## src/rtl/tx_buffer_if.sv

```systemverilog
// tx_buffer_if: host write port, transmitter handshake and status bundle of the transmit buffer
interface tx_buffer_if #(
    parameter int MAX_UART_DATA_W = 8,
    parameter int FIFO_ADDR_W     = 4
);
    logic                       wr_valid_i;
    logic [MAX_UART_DATA_W-1:0] wr_data_i;
    logic                       wr_ready_o;
    logic                       flush_i;
    logic                       tx_en_i;
    logic                       tx_busy_i;
    logic                       tx_done_i;
    logic                       tx_start_o;
    logic [MAX_UART_DATA_W-1:0] tx_data_o;
    logic [FIFO_ADDR_W:0]       fifo_count_o;
    logic                       fifo_empty_o;
    logic                       fifo_full_o;
    logic                       overflow_o;
    logic                       tx_timeout_o;

    modport slave (
        input  wr_valid_i, wr_data_i, flush_i, tx_en_i, tx_busy_i, tx_done_i,
        output wr_ready_o, tx_start_o, tx_data_o, fifo_count_o, fifo_empty_o,
               fifo_full_o, overflow_o, tx_timeout_o
    );

    modport master (
        output wr_valid_i, wr_data_i, flush_i, tx_en_i, tx_busy_i, tx_done_i,
        input  wr_ready_o, tx_start_o, tx_data_o, fifo_count_o, fifo_empty_o,
               fifo_full_o, overflow_o, tx_timeout_o
    );
endinterface

```

## src/rtl/tx_buffer.sv

```systemverilog
// tx_buffer: circular byte FIFO feeding the UART transmitter one frame at a time; optional watchdog via TX_WATCHDOG_EN
module tx_buffer #(
    parameter int MAX_UART_DATA_W = 8,
    parameter int FIFO_ADDR_W     = 4,
    parameter int WDOG_CYCLES     = 65535
) (
    input logic        clk_i,
    input logic        rst_ni,
    tx_buffer_if.slave bus
);
    localparam int DEPTH = 2 ** FIFO_ADDR_W;

    typedef enum logic {IDLE, WAIT_DONE} state_t;

    state_t                     state_q, state_d;
    logic [MAX_UART_DATA_W-1:0] mem [DEPTH];
    logic [FIFO_ADDR_W-1:0]     wptr_q, rptr_q;
    logic [FIFO_ADDR_W:0]       count_q;
    logic [MAX_UART_DATA_W-1:0] data_q;
    logic                       start_q, ovf_q;
    logic                       full, empty, wr_ready, push, pop, timeout;

    if (WDOG_CYCLES < 1 || WDOG_CYCLES > 2 ** 20 - 1) begin : g_bad_wdog
        $error("WDOG_CYCLES must lie in 1..2**20-1");
    end

    assign full     = count_q == (FIFO_ADDR_W + 1)'(DEPTH);
    assign empty    = count_q == '0;
    assign wr_ready = !full && !bus.flush_i;
    assign push     = bus.wr_valid_i && wr_ready;

    assign bus.wr_ready_o   = wr_ready;
    assign bus.tx_start_o   = start_q;
    assign bus.tx_data_o    = data_q;
    assign bus.fifo_count_o = count_q;
    assign bus.fifo_empty_o = empty;
    assign bus.fifo_full_o  = full;
    assign bus.overflow_o   = ovf_q;

`ifdef TX_WATCHDOG_EN
    logic [19:0] wd_q;
    logic        to_q;

    assign timeout          = state_q == WAIT_DONE && !bus.tx_done_i && wd_q == 20'(WDOG_CYCLES - 1);
    assign bus.tx_timeout_o = to_q;

    // cycles spent waiting for tx_done of the current frame, restarted by every pop
    always_ff @(posedge clk_i or negedge rst_ni) begin
        if (!rst_ni) begin
            wd_q <= '0;
            to_q <= 1'b0;
        end else begin
            wd_q <= pop ? '0 : (state_q == WAIT_DONE ? wd_q + 20'd1 : wd_q);
            to_q <= timeout;
        end
    end
`else
    assign timeout          = 1'b0;
    assign bus.tx_timeout_o = 1'b0;
`endif

    // frame sequencer: start a frame from IDLE, then wait for the transmitter to finish it
    always_comb begin
        state_d = state_q;
        pop     = 1'b0;
        if (state_q == IDLE) begin
            pop     = bus.tx_en_i && !empty && !bus.tx_busy_i && !bus.flush_i;
            state_d = pop ? WAIT_DONE : IDLE;
        end else begin
            state_d = (bus.tx_done_i || timeout) ? IDLE : WAIT_DONE;
        end
    end

    // byte storage; no reset needed since occupancy gates every read
    always_ff @(posedge clk_i) begin
        if (push) mem[wptr_q] <= bus.wr_data_i;
    end

    // pointers and occupancy; flush empties the buffer and wins over a concurrent write
    always_ff @(posedge clk_i or negedge rst_ni) begin
        if (!rst_ni) begin
            wptr_q  <= '0;
            rptr_q  <= '0;
            count_q <= '0;
        end else if (bus.flush_i) begin
            wptr_q  <= '0;
            rptr_q  <= '0;
            count_q <= '0;
        end else begin
            wptr_q  <= wptr_q + FIFO_ADDR_W'(push);
            rptr_q  <= rptr_q + FIFO_ADDR_W'(pop);
            count_q <= count_q + (FIFO_ADDR_W + 1)'(push) - (FIFO_ADDR_W + 1)'(pop);
        end
    end

    // registered frame outputs: start pulse, held frame data, dropped-write pulse
    always_ff @(posedge clk_i or negedge rst_ni) begin
        if (!rst_ni) begin
            state_q <= IDLE;
            start_q <= 1'b0;
            data_q  <= '0;
            ovf_q   <= 1'b0;
        end else begin
            state_q <= state_d;
            start_q <= pop;
            data_q  <= pop ? mem[rptr_q] : data_q;
            ovf_q   <= bus.wr_valid_i && full && !bus.flush_i;
        end
    end
endmodule

```

## src/flat_wrapper.sv

```systemverilog
// flat-port wrapper written by rule: the top's interface ports become plain ports
module tx_buffer_flat 
#(
    parameter int MAX_UART_DATA_W = 8,
    parameter int FIFO_ADDR_W     = 4,
    parameter int WDOG_CYCLES     = 65535
)
  (clk_i, rst_ni, bus_wr_valid_i, bus_wr_data_i, bus_flush_i, bus_tx_en_i, bus_tx_busy_i, bus_tx_done_i, bus_wr_ready_o, bus_tx_start_o, bus_tx_data_o, bus_fifo_count_o, bus_fifo_empty_o, bus_fifo_full_o, bus_overflow_o, bus_tx_timeout_o);
  tx_buffer_if #(.MAX_UART_DATA_W(MAX_UART_DATA_W), .FIFO_ADDR_W(FIFO_ADDR_W)) bus_i ();
  input logic clk_i;
  input logic rst_ni;
  input wire logic [$bits(bus_i.wr_valid_i)-1:0] bus_wr_valid_i;
  input wire logic [$bits(bus_i.wr_data_i)-1:0] bus_wr_data_i;
  input wire logic [$bits(bus_i.flush_i)-1:0] bus_flush_i;
  input wire logic [$bits(bus_i.tx_en_i)-1:0] bus_tx_en_i;
  input wire logic [$bits(bus_i.tx_busy_i)-1:0] bus_tx_busy_i;
  input wire logic [$bits(bus_i.tx_done_i)-1:0] bus_tx_done_i;
  output wire logic [$bits(bus_i.wr_ready_o)-1:0] bus_wr_ready_o;
  output wire logic [$bits(bus_i.tx_start_o)-1:0] bus_tx_start_o;
  output wire logic [$bits(bus_i.tx_data_o)-1:0] bus_tx_data_o;
  output wire logic [$bits(bus_i.fifo_count_o)-1:0] bus_fifo_count_o;
  output wire logic [$bits(bus_i.fifo_empty_o)-1:0] bus_fifo_empty_o;
  output wire logic [$bits(bus_i.fifo_full_o)-1:0] bus_fifo_full_o;
  output wire logic [$bits(bus_i.overflow_o)-1:0] bus_overflow_o;
  output wire logic [$bits(bus_i.tx_timeout_o)-1:0] bus_tx_timeout_o;
  assign bus_i.wr_valid_i = bus_wr_valid_i;
  assign bus_i.wr_data_i = bus_wr_data_i;
  assign bus_i.flush_i = bus_flush_i;
  assign bus_i.tx_en_i = bus_tx_en_i;
  assign bus_i.tx_busy_i = bus_tx_busy_i;
  assign bus_i.tx_done_i = bus_tx_done_i;
  assign bus_wr_ready_o = bus_i.wr_ready_o;
  assign bus_tx_start_o = bus_i.tx_start_o;
  assign bus_tx_data_o = bus_i.tx_data_o;
  assign bus_fifo_count_o = bus_i.fifo_count_o;
  assign bus_fifo_empty_o = bus_i.fifo_empty_o;
  assign bus_fifo_full_o = bus_i.fifo_full_o;
  assign bus_overflow_o = bus_i.overflow_o;
  assign bus_tx_timeout_o = bus_i.tx_timeout_o;
  tx_buffer #(.MAX_UART_DATA_W(MAX_UART_DATA_W), .FIFO_ADDR_W(FIFO_ADDR_W), .WDOG_CYCLES(WDOG_CYCLES)) u_core (.clk_i(clk_i), .rst_ni(rst_ni), .bus(bus_i));
endmodule
```

## config.mk

```make
export PLATFORM = asap7
export DESIGN_NAME = tx_buffer_flat
export DESIGN_NICKNAME = d
export VERILOG_FILES = /design/src/rtl/tx_buffer_if.sv /design/src/rtl/tx_buffer.sv /design/src/flat_wrapper.sv
export SDC_FILE = /design/constraint.sdc
export NUM_CORES = 1
export LEC_CHECK = 0
export BUFFER_PORTS_ARGS = -buffer_cell BUFx2_ASAP7_75t_R
export CELL_PAD_IN_SITES_DETAIL_PLACEMENT = 1
export CELL_PAD_IN_SITES_GLOBAL_PLACEMENT = 1
export CORE_MARGIN = 3
export CORE_UTILIZATION = 55
export CORNER = BC
export CTS_BUF_LIST = BUFx4_ASAP7_75t_R
export CTS_CLUSTER_DIAMETER = 5
export DETAILED_ROUTE_END_ITERATION = 10
export PLACE_DENSITY = 0.95
export SKIP_LAST_GASP = 1
export SYNTH_ARGS = -nofsm -noshare
export SYNTH_HDL_FRONTEND = slang
export SYNTH_SLANG_ARGS = --single-unit
```

## constraint.sdc

```tcl
# times in ps, capacitances in fF
create_clock -name clk_i -period 440 [get_ports clk_i]
set_clock_uncertainty 5 [all_clocks]
set_input_delay 44 -clock clk_i [delete_from_list [all_inputs] [get_ports clk_i]]
set_output_delay 44 -clock clk_i [all_outputs]
set_load 2 [all_outputs]
```

==> results of run 1 <==
==> report_power, final <==
part	switching [mW]	total, mW	internal, mW
clock network	0.196	0.309	0.113
registers	0.0679	0.686	0.618
logic	0.187	0.412	0.225
==> cells by family (layout without fill, tap and decap cells) <==
logic type | Yosys count | after routing | share of synthesized area, %
adder cells (fa/ha/maj) | 1 | 1 | 0.190
AO/OA/AOI/OAI | 220 | 220 | 21.4
buffers and inverters | 164 | 168 | 9.41
flip-flops | 152 | 152 | 43.1
XOR/XNOR | 9 | 9 | 1.34
AND/OR/NAND/NOR | 288 | 288 | 24.5
other | 2 | 25 | 0.0812
==> Yosys cell counts (4+ instances only) <==
cell           n
OR5x1          4
AO21x1        59
XNOR2x2        8
OA21x2        75
BUFx6f         9
AO21x2         6
OA211x2       64
AND5x2         4
NAND2x1      141
DFFHQNx1     128
BUFx2         52
OR3x1         37
AO32x1         9
BUFx3         12
NOR2x1        59
OR4x1          8
DFFASRHQNx1   24
AND4x1         4
INVx1         91
AND2x2        11
AND3x1        16
==> final timing paths <==
| kind | start | end | cells past startpoint |
|---|---|---|---|
| worst max-delay path | u_core.bus.fifo_count_o[2]$_DFF_PN0_ | u_core.bus.fifo_count_o[4]$_DFF_PN0_ | 10 |
| worst min-delay path | bus_tx_done_i | u_core.state_q$_DFF_PN0_ | 4 |
| worst max register to register | u_core.bus.fifo_count_o[2]$_DFF_PN0_ | u_core.bus.fifo_count_o[4]$_DFF_PN0_ | 10 |
| worst min register to register | u_core.state_q$_DFF_PN0_ | u_core.state_q$_DFF_PN0_ | 1 |
| max in group asynchronous | rst_ni | u_core.bus.fifo_count_o[0]$_DFF_PN0_ | 3 |
| min in group asynchronous | rst_ni | u_core.bus.overflow_o$_DFF_PN0_ | 3 |
==> per-layer routing <==
metal | GRT usage, % | share of wire (%) | vias to the layer above
M6 | 0 | 0 | 0
M2 | 14.9 | 37 | 3999
M3 | 13.8 | 51 | 390
M7 | 0 | 0 | -
M5 | 1.87 | 2.7 | 2
M4 | 1.90 | 9.8 | 52
M1 | - | - | 2764
==> tightest hold or removal path, cell delays in order <==
cell and delay, ps:
BUFx2 10, BUFx2 11, BUFx2 12, OAI21x1 7
==> layout make-up <==
cell class | count | area (µm²)
inverter | 91 | 3.98
tap | 100 | 2.92
clock buffer | 18 | 1.84
sequential | 152 | 46.4
multi-input combinational | 518 | 51.0
fill | 1344 | 76.0
clock inverter | 13 | 1.21
timing repair buffer | 46 | 3.57
tie | 25 | 1.09
==> flip-flops by register name (all words and copies together) (netlist names) <==
name and count:
u_core.mem 128, u_core.bus.tx_data_o 8, u_core.bus.fifo_count_o 5, u_core.rptr_q 4
u_core.wptr_q 4, u_core.bus.overflow_o 1, u_core.bus.tx_start_o 1, u_core.state_q 1
==> flow_metrics.tcl, run 1 <==
set metrics [dict create \
    grt_max_degree 69 \
    instances_no_fill 963 \
    rsz0062_at_grt "no" \
    syn_area_um2 108 \
    status "completed" \
    critPathCaptureType "flip-flop" \
    hold_buffers 5 \
    layout.nets 867 \
    worstPathArrival_ps 373 \
    final.setup.tns_ps 0 \
    final_cell_mix "NAND2x1 (141), DFFHQNx1 (128), INVx1 (91)" \
    ys_async_sr_fraction_pct 15.8 \
    cts-root-buf "BUFx4" \
    fin_area_um2 112 \
    drc 0 \
    setup_viol 0 \
    max_cap_viol_count 0 \
    m2_length_um 832 \
    grt.overflow.total 0 \
    fmax_ghz 2.99 \
    cp_max_fo 13 \
    cts_resized 0 \
    crit_buf_inv 2 \
    synth_area_leaders "DFFHQNx1 (35%), NAND2x1 (11%), DFFASRHQNx1 (8.4%), OA21x2 (7.1%), OA211x2 (6.9%)" \
    worst_ep_required_time_ps 478 \
    cts_buffers 17 \
    syn_avg_cell_area_um2 0.129 \
    yosys.area.top_type_share_pct 34.7 \
    r2r_setup_slack_ps 105 \
    max_slew_margin_pct 54.9 \
    peakVddDrop_v 0.00309 \
    hold_path_class "input port to flip-flop" \
    grt_pass1_wl_um 3540 \
    cts_tree "done" \
    placed_cells 925 \
    fp.dieH_um 20.0 \
    tightest_slew_ps 144 \
    vias 7207 \
    ys_ff_latch 152 \
    fin_crit_sh_pct 76.1 \
    wire_per_inst_um 2.34 \
    finalPower_mw 1.41 \
    start_util_pct 57.3 \
    synth_warnings 1 \
    insertion_delay_ps 58 \
    post_dp_cell_area_um2 109 \
    layout_commonest_cell "NAND2x1" \
    portBuffers 32 \
    netlist_instances 836 \
    ys.flop_type "DFFHQNx1" \
    path_class "flip-flop to flip-flop" \
    crit_family "simple AND/OR/NAND/NOR gates" \
    ys_types 32 \
    final.min_clock_period_ps 335 \
    hold_ws_ps 9.02 \
    design.portCount 34 \
    first_pass_iters 4 \
    cp-start-kind "flip-flop" \
    cts.clk_slew.worst_paths_ps 19 \
    grt_pass1_vias 6863 \
    place_ws_ps 113 \
    routabilityCongestion 0.540 \
    clockBufferDepth 2 \
    grt_usage_pct 6.74 \
    final-hold-violation-count 0 \
    final.setup.worst_slack_ps 105 \
    powerDensity_nw_per_um2 12500 \
    slowest_stage "DFFASRHQNx1" \
    clock-sinks 152 \
    area_growth_pct 4.07 \
    yosysSeqAreaShare_pct 43.1 \
    leakagePower_nw 68.5 \
    crit_chain "AND5x2, OR3x1, INVx1, BUFx3, NAND2x1, FAx1, NOR2x1, AO32x1, XNOR2x2, AND2x2" \
    insertedDiodeCount 0 \
    routed-wl-m3_um 1140 \
    dieArea_um2 400 \
    dp_hpwl_um 1560 \
    coreArea_um2 188 \
    synth_top_area_cell "DFFHQNx1" \
    drv_slew 0 \
    wl_m4_um 220 \
    cts_setup_buffers 0 \
    finalWirelength_um 2250 \
    utilization_pct 59.6 \
    layout-drive-gt1-share_pct 29.0 \
    slowest_delay_ps 69 \
    rows 50 \
    detail_route.iter0.violations 202 \
    drtAntennaViolNets 0 \
    die_x_um 20.0 \
    h-tree-depth 4 \
    via_per_inst 7.48 \
]
No activity file was read; power rests on OpenSTA's default activity.
==> run 2, diff against run 1 <==
--- a/config.mk
+++ b/config.mk
@@ -9,12 +9,12 @@
 export CELL_PAD_IN_SITES_DETAIL_PLACEMENT = 1
 export CELL_PAD_IN_SITES_GLOBAL_PLACEMENT = 1
 export CORE_MARGIN = 3
-export CORE_UTILIZATION = 55
+export CORE_UTILIZATION = 46
 export CORNER = BC
 export CTS_BUF_LIST = BUFx4_ASAP7_75t_R
 export CTS_CLUSTER_DIAMETER = 5
 export DETAILED_ROUTE_END_ITERATION = 10
-export PLACE_DENSITY = 0.95
+export PLACE_DENSITY = 0.89
 export SKIP_LAST_GASP = 1
 export SYNTH_ARGS = -nofsm -noshare
 export SYNTH_HDL_FRONTEND = slang
==> constraint.sdc (replaced) <==
# times in ps, capacitances in fF
create_clock -name clk_i -period 285 [get_ports clk_i]
set_clock_uncertainty 5 [all_clocks]
set_input_delay 28.5 -clock clk_i [delete_from_list [all_inputs] [get_ports clk_i]]
set_output_delay 28.5 -clock clk_i [all_outputs]
set_load 2 [all_outputs]
==> flow_metrics.tcl, run 2 (synthesized netlist as in run 1, its figures left out) <==
set metrics [dict create \
    status "completed" \
    final.setup.worst_slack_ps 13.7 \
    busiest_layer "M2" \
    tightest_slew_ps 131 \
    max_cap_viol_count 0 \
    layout.nets 896 \
    cts_buffers 17 \
    leakagePower_nw 72.1 \
    insertedDiodeCount 0 \
    reg2reg_from "u_core.bus.fifo_count_o[4]$_DFF_PN0_" \
    layout_commonest_cell "NAND2x1" \
    detail_route.iter0.violations 198 \
    drc 0 \
    fin_area_um2 116 \
    rr_worst_depth 10 \
    dp_hpwl_um 1490 \
    max_slew_margin_pct 58.9 \
    vias 7322 \
    final.min_clock_period_ps 271 \
    drv_slew 0 \
    slowest_delay_ps 52 \
    r2r-end "u_core.bus.fifo_count_o[4]$_DFF_PN0_" \
    post_dp_cell_area_um2 110 \
    hold_path_class "input port to flip-flop" \
    use_m3_pct 12.4 \
    hold_ws_ps 6.02 \
    largest_reg_flops 128 \
    final-hold-violation-count 0 \
    path_class "flip-flop to flip-flop" \
    fin_crit_sh_pct 95.2 \
    crit_chain "AND5x2, OR3x1, INVx1, AO21x2, AND2x2, FAx1, NOR2x1, AO32x1, XNOR2x2, AND2x2" \
    fp.dieH_um 21.3 \
    grt_use_m2_pct 13.7 \
    crit_end "u_core.bus.fifo_count_o[4]$_DFF_PN0_" \
    portBuffers 32 \
    final_cell_mix "NAND2x1 (141), DFFHQNx1 (128), INVx1 (91)" \
    r2r_setup_slack_ps 14 \
    fmax_ghz 3.69 \
    h-tree-depth 4 \
    design.portCount 34 \
    setup_viol 0 \
    cp-start-kind "flip-flop" \
    rows 55 \
    layout-drive-gt1-share_pct 31.5 \
    insertion_delay_ps 58 \
    placed_cells 952 \
    grt_max_degree 46 \
    grt.overflow.total 0 \
    place_ws_ps 18.3 \
    finalPower_mw 2.23 \
    crit_start "u_core.bus.fifo_count_o[4]$_DFF_PN0_" \
    via_per_inst 7.30 \
    first_pass_iters 4 \
    powerDensity_nw_per_um2 19300 \
    largest_register "u_core.mem" \
    instances_no_fill 1003 \
    grt_pass1_vias 6759 \
    utilization_pct 51.1 \
    coreArea_um2 226 \
    critPathCaptureType "flip-flop" \
    grt_usage_pct 5.95 \
    cts_tree "done" \
    worst_ep_required_time_ps 326 \
    cp_max_fo 4 \
    clock-sinks 152 \
    dieArea_um2 454 \
    area_growth_pct 7.38 \
    finalWirelength_um 2270 \
    start_util_pct 47.6 \
    slowest_stage "DFFASRHQNx1" \
    crit_top_cell "AND2x2" \
    wire_per_inst_um 2.26 \
    cts-root-buf "BUFx4" \
    worstPathArrival_ps 313 \
    cts_resized 0 \
    clockBufferDepth 2 \
    drtAntennaViolNets 0 \
    grt_pass1_wl_um 3520 \
    routabilityCongestion 0.537 \
    die_x_um 21.3 \
    final.setup.tns_ps 0 \
    rsz0062_at_grt "no" \
    cts.clk_slew.worst_paths_ps 20 \
    m4_usage_pct 1.56 \
    peakVddDrop_v 0.00635 \
]
[run 2: cell count changes in the layout (fill, tap and decap cells not counted), moves of 2 or more]
cell / delta
INVx4: +3
INVx6: +2
INVx3: -3
INVx2: -3
BUFx2: +12
BUFx3: +15
BUFx6f: +2
[run 2: repair_timing]
action | in CTS | in global routing
setup buffers | 0 | 0
endpoints found under the hold margin | 79 | 0
hold buffers | 19 | 0
[run 2: worst max-delay path, delay by kind of cell, from the launching register on]
family                     cells  cell delay, ps
DFF                            1              52
buffers and inverters          1               9
and+or+nand+nor                5              96
AOI/OAI and AO/OA              2              48
adders and majority gates      1              29
xor gates and xnor gates       1              21
[run 2: worst min path at each step]
stage | from | to | cells past startpoint
final | bus_flush_i | u_core.bus.fifo_count_o[1]$_DFF_PN0_ | 4
after global routing | bus_tx_done_i | u_core.state_q$_DFF_PN0_ | 5
after global placement | bus_tx_done_i | u_core.state_q$_DFF_PN0_ | 2
after CTS | bus_tx_done_i | u_core.state_q$_DFF_PN0_ | 5
after floorplan | rst_ni | u_core.bus.fifo_count_o[0]$_DFF_PN0_ | 0
after detailed placement | bus_tx_done_i | u_core.state_q$_DFF_PN0_ | 2
[run 2: final cells by class]
class	instances	area, µm²
well taps	110	3.21
inverters	91	3.98
clock buffers	17	1.74
repair buffers	75	6.05
multi-input cells	518	51.1
fillers	1539	111
clock inverters	15	2.08
tie cells	25	1.09
flip-flops and latches	152	46.4
[run 2: power breakdown]
part	internal (mW)	switching (mW)	total [mW]	leakage (nW)
sequential	0.952	0.0833	1.04	19.5
clock	0.181	0.343	0.525	2.43
combinational	0.364	0.310	0.674	50.2
total	1.50	0.737	2.23	72.1
[run 2: per-layer routing]
metal	up-vias	routed length (µm)
M3	331	1130
M2	4117	883
M7	-	0
M6	0	2
M5	4	35
M4	47	211
M1	2823	-
==> run 3, diff against run 2 <==
--- a/config.mk
+++ b/config.mk
@@ -8,6 +8,7 @@
 export BUFFER_PORTS_ARGS = -buffer_cell BUFx2_ASAP7_75t_R
 export CELL_PAD_IN_SITES_DETAIL_PLACEMENT = 1
 export CELL_PAD_IN_SITES_GLOBAL_PLACEMENT = 1
+export CORE_ASPECT_RATIO = 1.4
 export CORE_MARGIN = 3
 export CORE_UTILIZATION = 46
 export CORNER = BC
@@ -15,6 +16,7 @@
 export CTS_CLUSTER_DIAMETER = 5
 export DETAILED_ROUTE_END_ITERATION = 10
 export PLACE_DENSITY = 0.89
+export REMOVE_ABC_BUFFERS = 1
 export SKIP_LAST_GASP = 1
 export SYNTH_ARGS = -nofsm -noshare
 export SYNTH_HDL_FRONTEND = slang
==> flow_metrics.tcl, run 3 (synthesized netlist as in run 1, its figures left out) <==
set metrics [dict create \
    hold_start "bus_wr_data_i[6]" \
    die_x_um 18.9 \
    tightest_slew_ps 123 \
    crit_chain "AND5x2, OR3x1, INVx1, AO21x1, AND2x2, FAx1, NOR2x1, AO32x1, XNOR2x2, AND2x2" \
    fin_crit_sh_pct 97.5 \
    cts_tree "done" \
    fillCellCount 1551 \
    cts_resized 0 \
    m2_length_um 856 \
    rows 66 \
    peakVddDrop_v 0.00398 \
    clockBufferDepth 2 \
    cp_max_fo 4 \
    drc 0 \
    finalWirelength_um 2230 \
    insertedDiodeCount 0 \
    placed_cells 979 \
    finalPower_mw 2.19 \
    layout_commonest_cell "NAND2x1" \
    cp-start-kind "flip-flop" \
    fp.dieH_um 24.1 \
    largest_reg_flops 128 \
    hold_path_class "input port to flip-flop" \
    worstPathArrival_ps 320 \
    routabilityCongestion 0.584 \
    critPathCaptureType "flip-flop" \
    instances_no_fill 1031 \
    max_slew_margin_pct 61.7 \
    final_cell_mix "NAND2x1 (141), DFFHQNx1 (128), INVx1 (91)" \
    rr_worst_depth 10 \
    slowest_stage "DFFASRHQNx1" \
    crit_top_cell "AND2x2" \
    setup_viol 0 \
    rsz0062_at_grt "no" \
    max_cap_viol_count 0 \
    r2r_setup_slack_ps 7 \
    area_growth_pct 7.53 \
    vias 7184 \
    grt_pass1_wl_um 3500 \
    design.portCount 34 \
    detail_route.iter0.violations 128 \
    powerDensity_nw_per_um2 18900 \
    worst_hold_path.endpoint "u_core.mem[5][6]$_DFFE_PP_" \
    reg2reg_from "u_core.bus.fifo_count_o[4]$_DFF_PN0_" \
    largest_register "u_core.mem" \
    slowest_delay_ps 50 \
    final.min_clock_period_ps 278 \
    layout-drive-gt1-share_pct 31.8 \
    hold_ws_ps 2.76 \
    cts.clk_slew.worst_paths_ps 21 \
    holdPathStages 2 \
    coreArea_um2 230 \
    wire_per_inst_um 2.16 \
    drv_slew 0 \
    start_util_pct 46.8 \
    path_class "flip-flop to flip-flop" \
    r2r-end "u_core.bus.fifo_count_o[4]$_DFF_PN0_" \
    portBuffers 32 \
    clock-sinks 152 \
    fmax_ghz 3.60 \
    h-tree-depth 4 \
    drtAntennaViolNets 0 \
    leakagePower_nw 72.5 \
    status "completed" \
    via_per_inst 6.97 \
    worst_ep_required_time_ps 327 \
    first_pass_iters 4 \
    grt_usage_pct 5.90 \
    dieArea_um2 456 \
    utilization_pct 50.3 \
    insertion_delay_ps 57 \
    dp_hpwl_um 1470 \
    routed-wl-m3_um 1180 \
    cts-root-buf "BUFx4" \
    final-hold-violation-count 0 \
    wl_m4_um 146 \
    grt.overflow.total 0 \
    layout.nets 902 \
    cts_buffers 17 \
    grt_max_degree 33 \
    grt_pass1_vias 6769 \
]
==> run 3: layer usage <==
metal,share of wire [%],vias up,global-route usage [%]
M1,-,2835,-
M2,38,4008,12.6
M3,53,304,13.0
M4,6.5,33,1.06
M5,2.2,2,1.71
M6,0,2,0
M7,0.045,-,0
==> run 3: per-stage QoR <==
stage / cell area (µm²) / setup slack [ps] / setup TNS [ps]
2_1_floorplan: 103 / -176 / -2093
4_1_cts: 116 / 10.5 / 0
3_5_place_dp: 111 / 12.8 / 0
6_report: 116 / 7.14 / 0
5_1_grt: 116 / 2.01 / 0
3_3_place_gp: 111 / 19.8 / 0
==> run 3: how the worst max path moves through the flow <==
stage,from,end,cells past startpoint
4_1_cts,u_core.bus.fifo_count_o[4]$_DFF_PN0_,u_core.bus.fifo_count_o[4]$_DFF_PN0_,10
6_report,u_core.bus.fifo_count_o[4]$_DFF_PN0_,u_core.bus.fifo_count_o[4]$_DFF_PN0_,10
5_1_grt,u_core.bus.fifo_count_o[4]$_DFF_PN0_,u_core.bus.fifo_count_o[4]$_DFF_PN0_,10
3_3_place_gp,u_core.bus.fifo_count_o[4]$_DFF_PN0_,u_core.bus.fifo_count_o[4]$_DFF_PN0_,10
3_5_place_dp,u_core.bus.fifo_count_o[4]$_DFF_PN0_,u_core.bus.fifo_count_o[4]$_DFF_PN0_,10
2_1_floorplan,u_core.rptr_q[0]$_DFF_PN0_,u_core.bus.tx_data_o[0]$_DFFE_PN0P_,4
==> run 3: where the power goes <==
| group | internal, mW | total [mW] | switching (mW) |
|---|---|---|---|
| registers | 0.954 | 1.04 | 0.0840 |
| clock network | 0.167 | 0.472 | 0.305 |
| logic | 0.370 | 0.676 | 0.306 |
==> run 3: area by class of cell <==
type	count	area, µm²	area share, %
well taps	132	3.85	3.32
multi-input cells	518	51.0	44.1
tie cells	25	1.09	0.944
inverters	91	3.98	3.44
clock inverters	15	1.08	0.932
repair buffers	81	6.59	5.69
clock buffers	17	1.74	1.50
flip-flops and latches	152	46.4	40.1
==> run 3: worst max-delay path, delay by kind of cell, from the launching register on <==
kind | cells | cell delay, ps
and+or+nand+nor | 5 | 100
adders and majority gates | 1 | 29
DFF | 1 | 50
buffers and inverters | 1 | 10
AOI/OAI and AO/OA | 2 | 50
xor gates and xnor gates | 1 | 21
==> run 3: repair_timing <==
item,CTS,global route
setup buffers,0,2
hold endpoints to repair,91,0
setup endpoints to repair,0,1
hold buffers,18,0
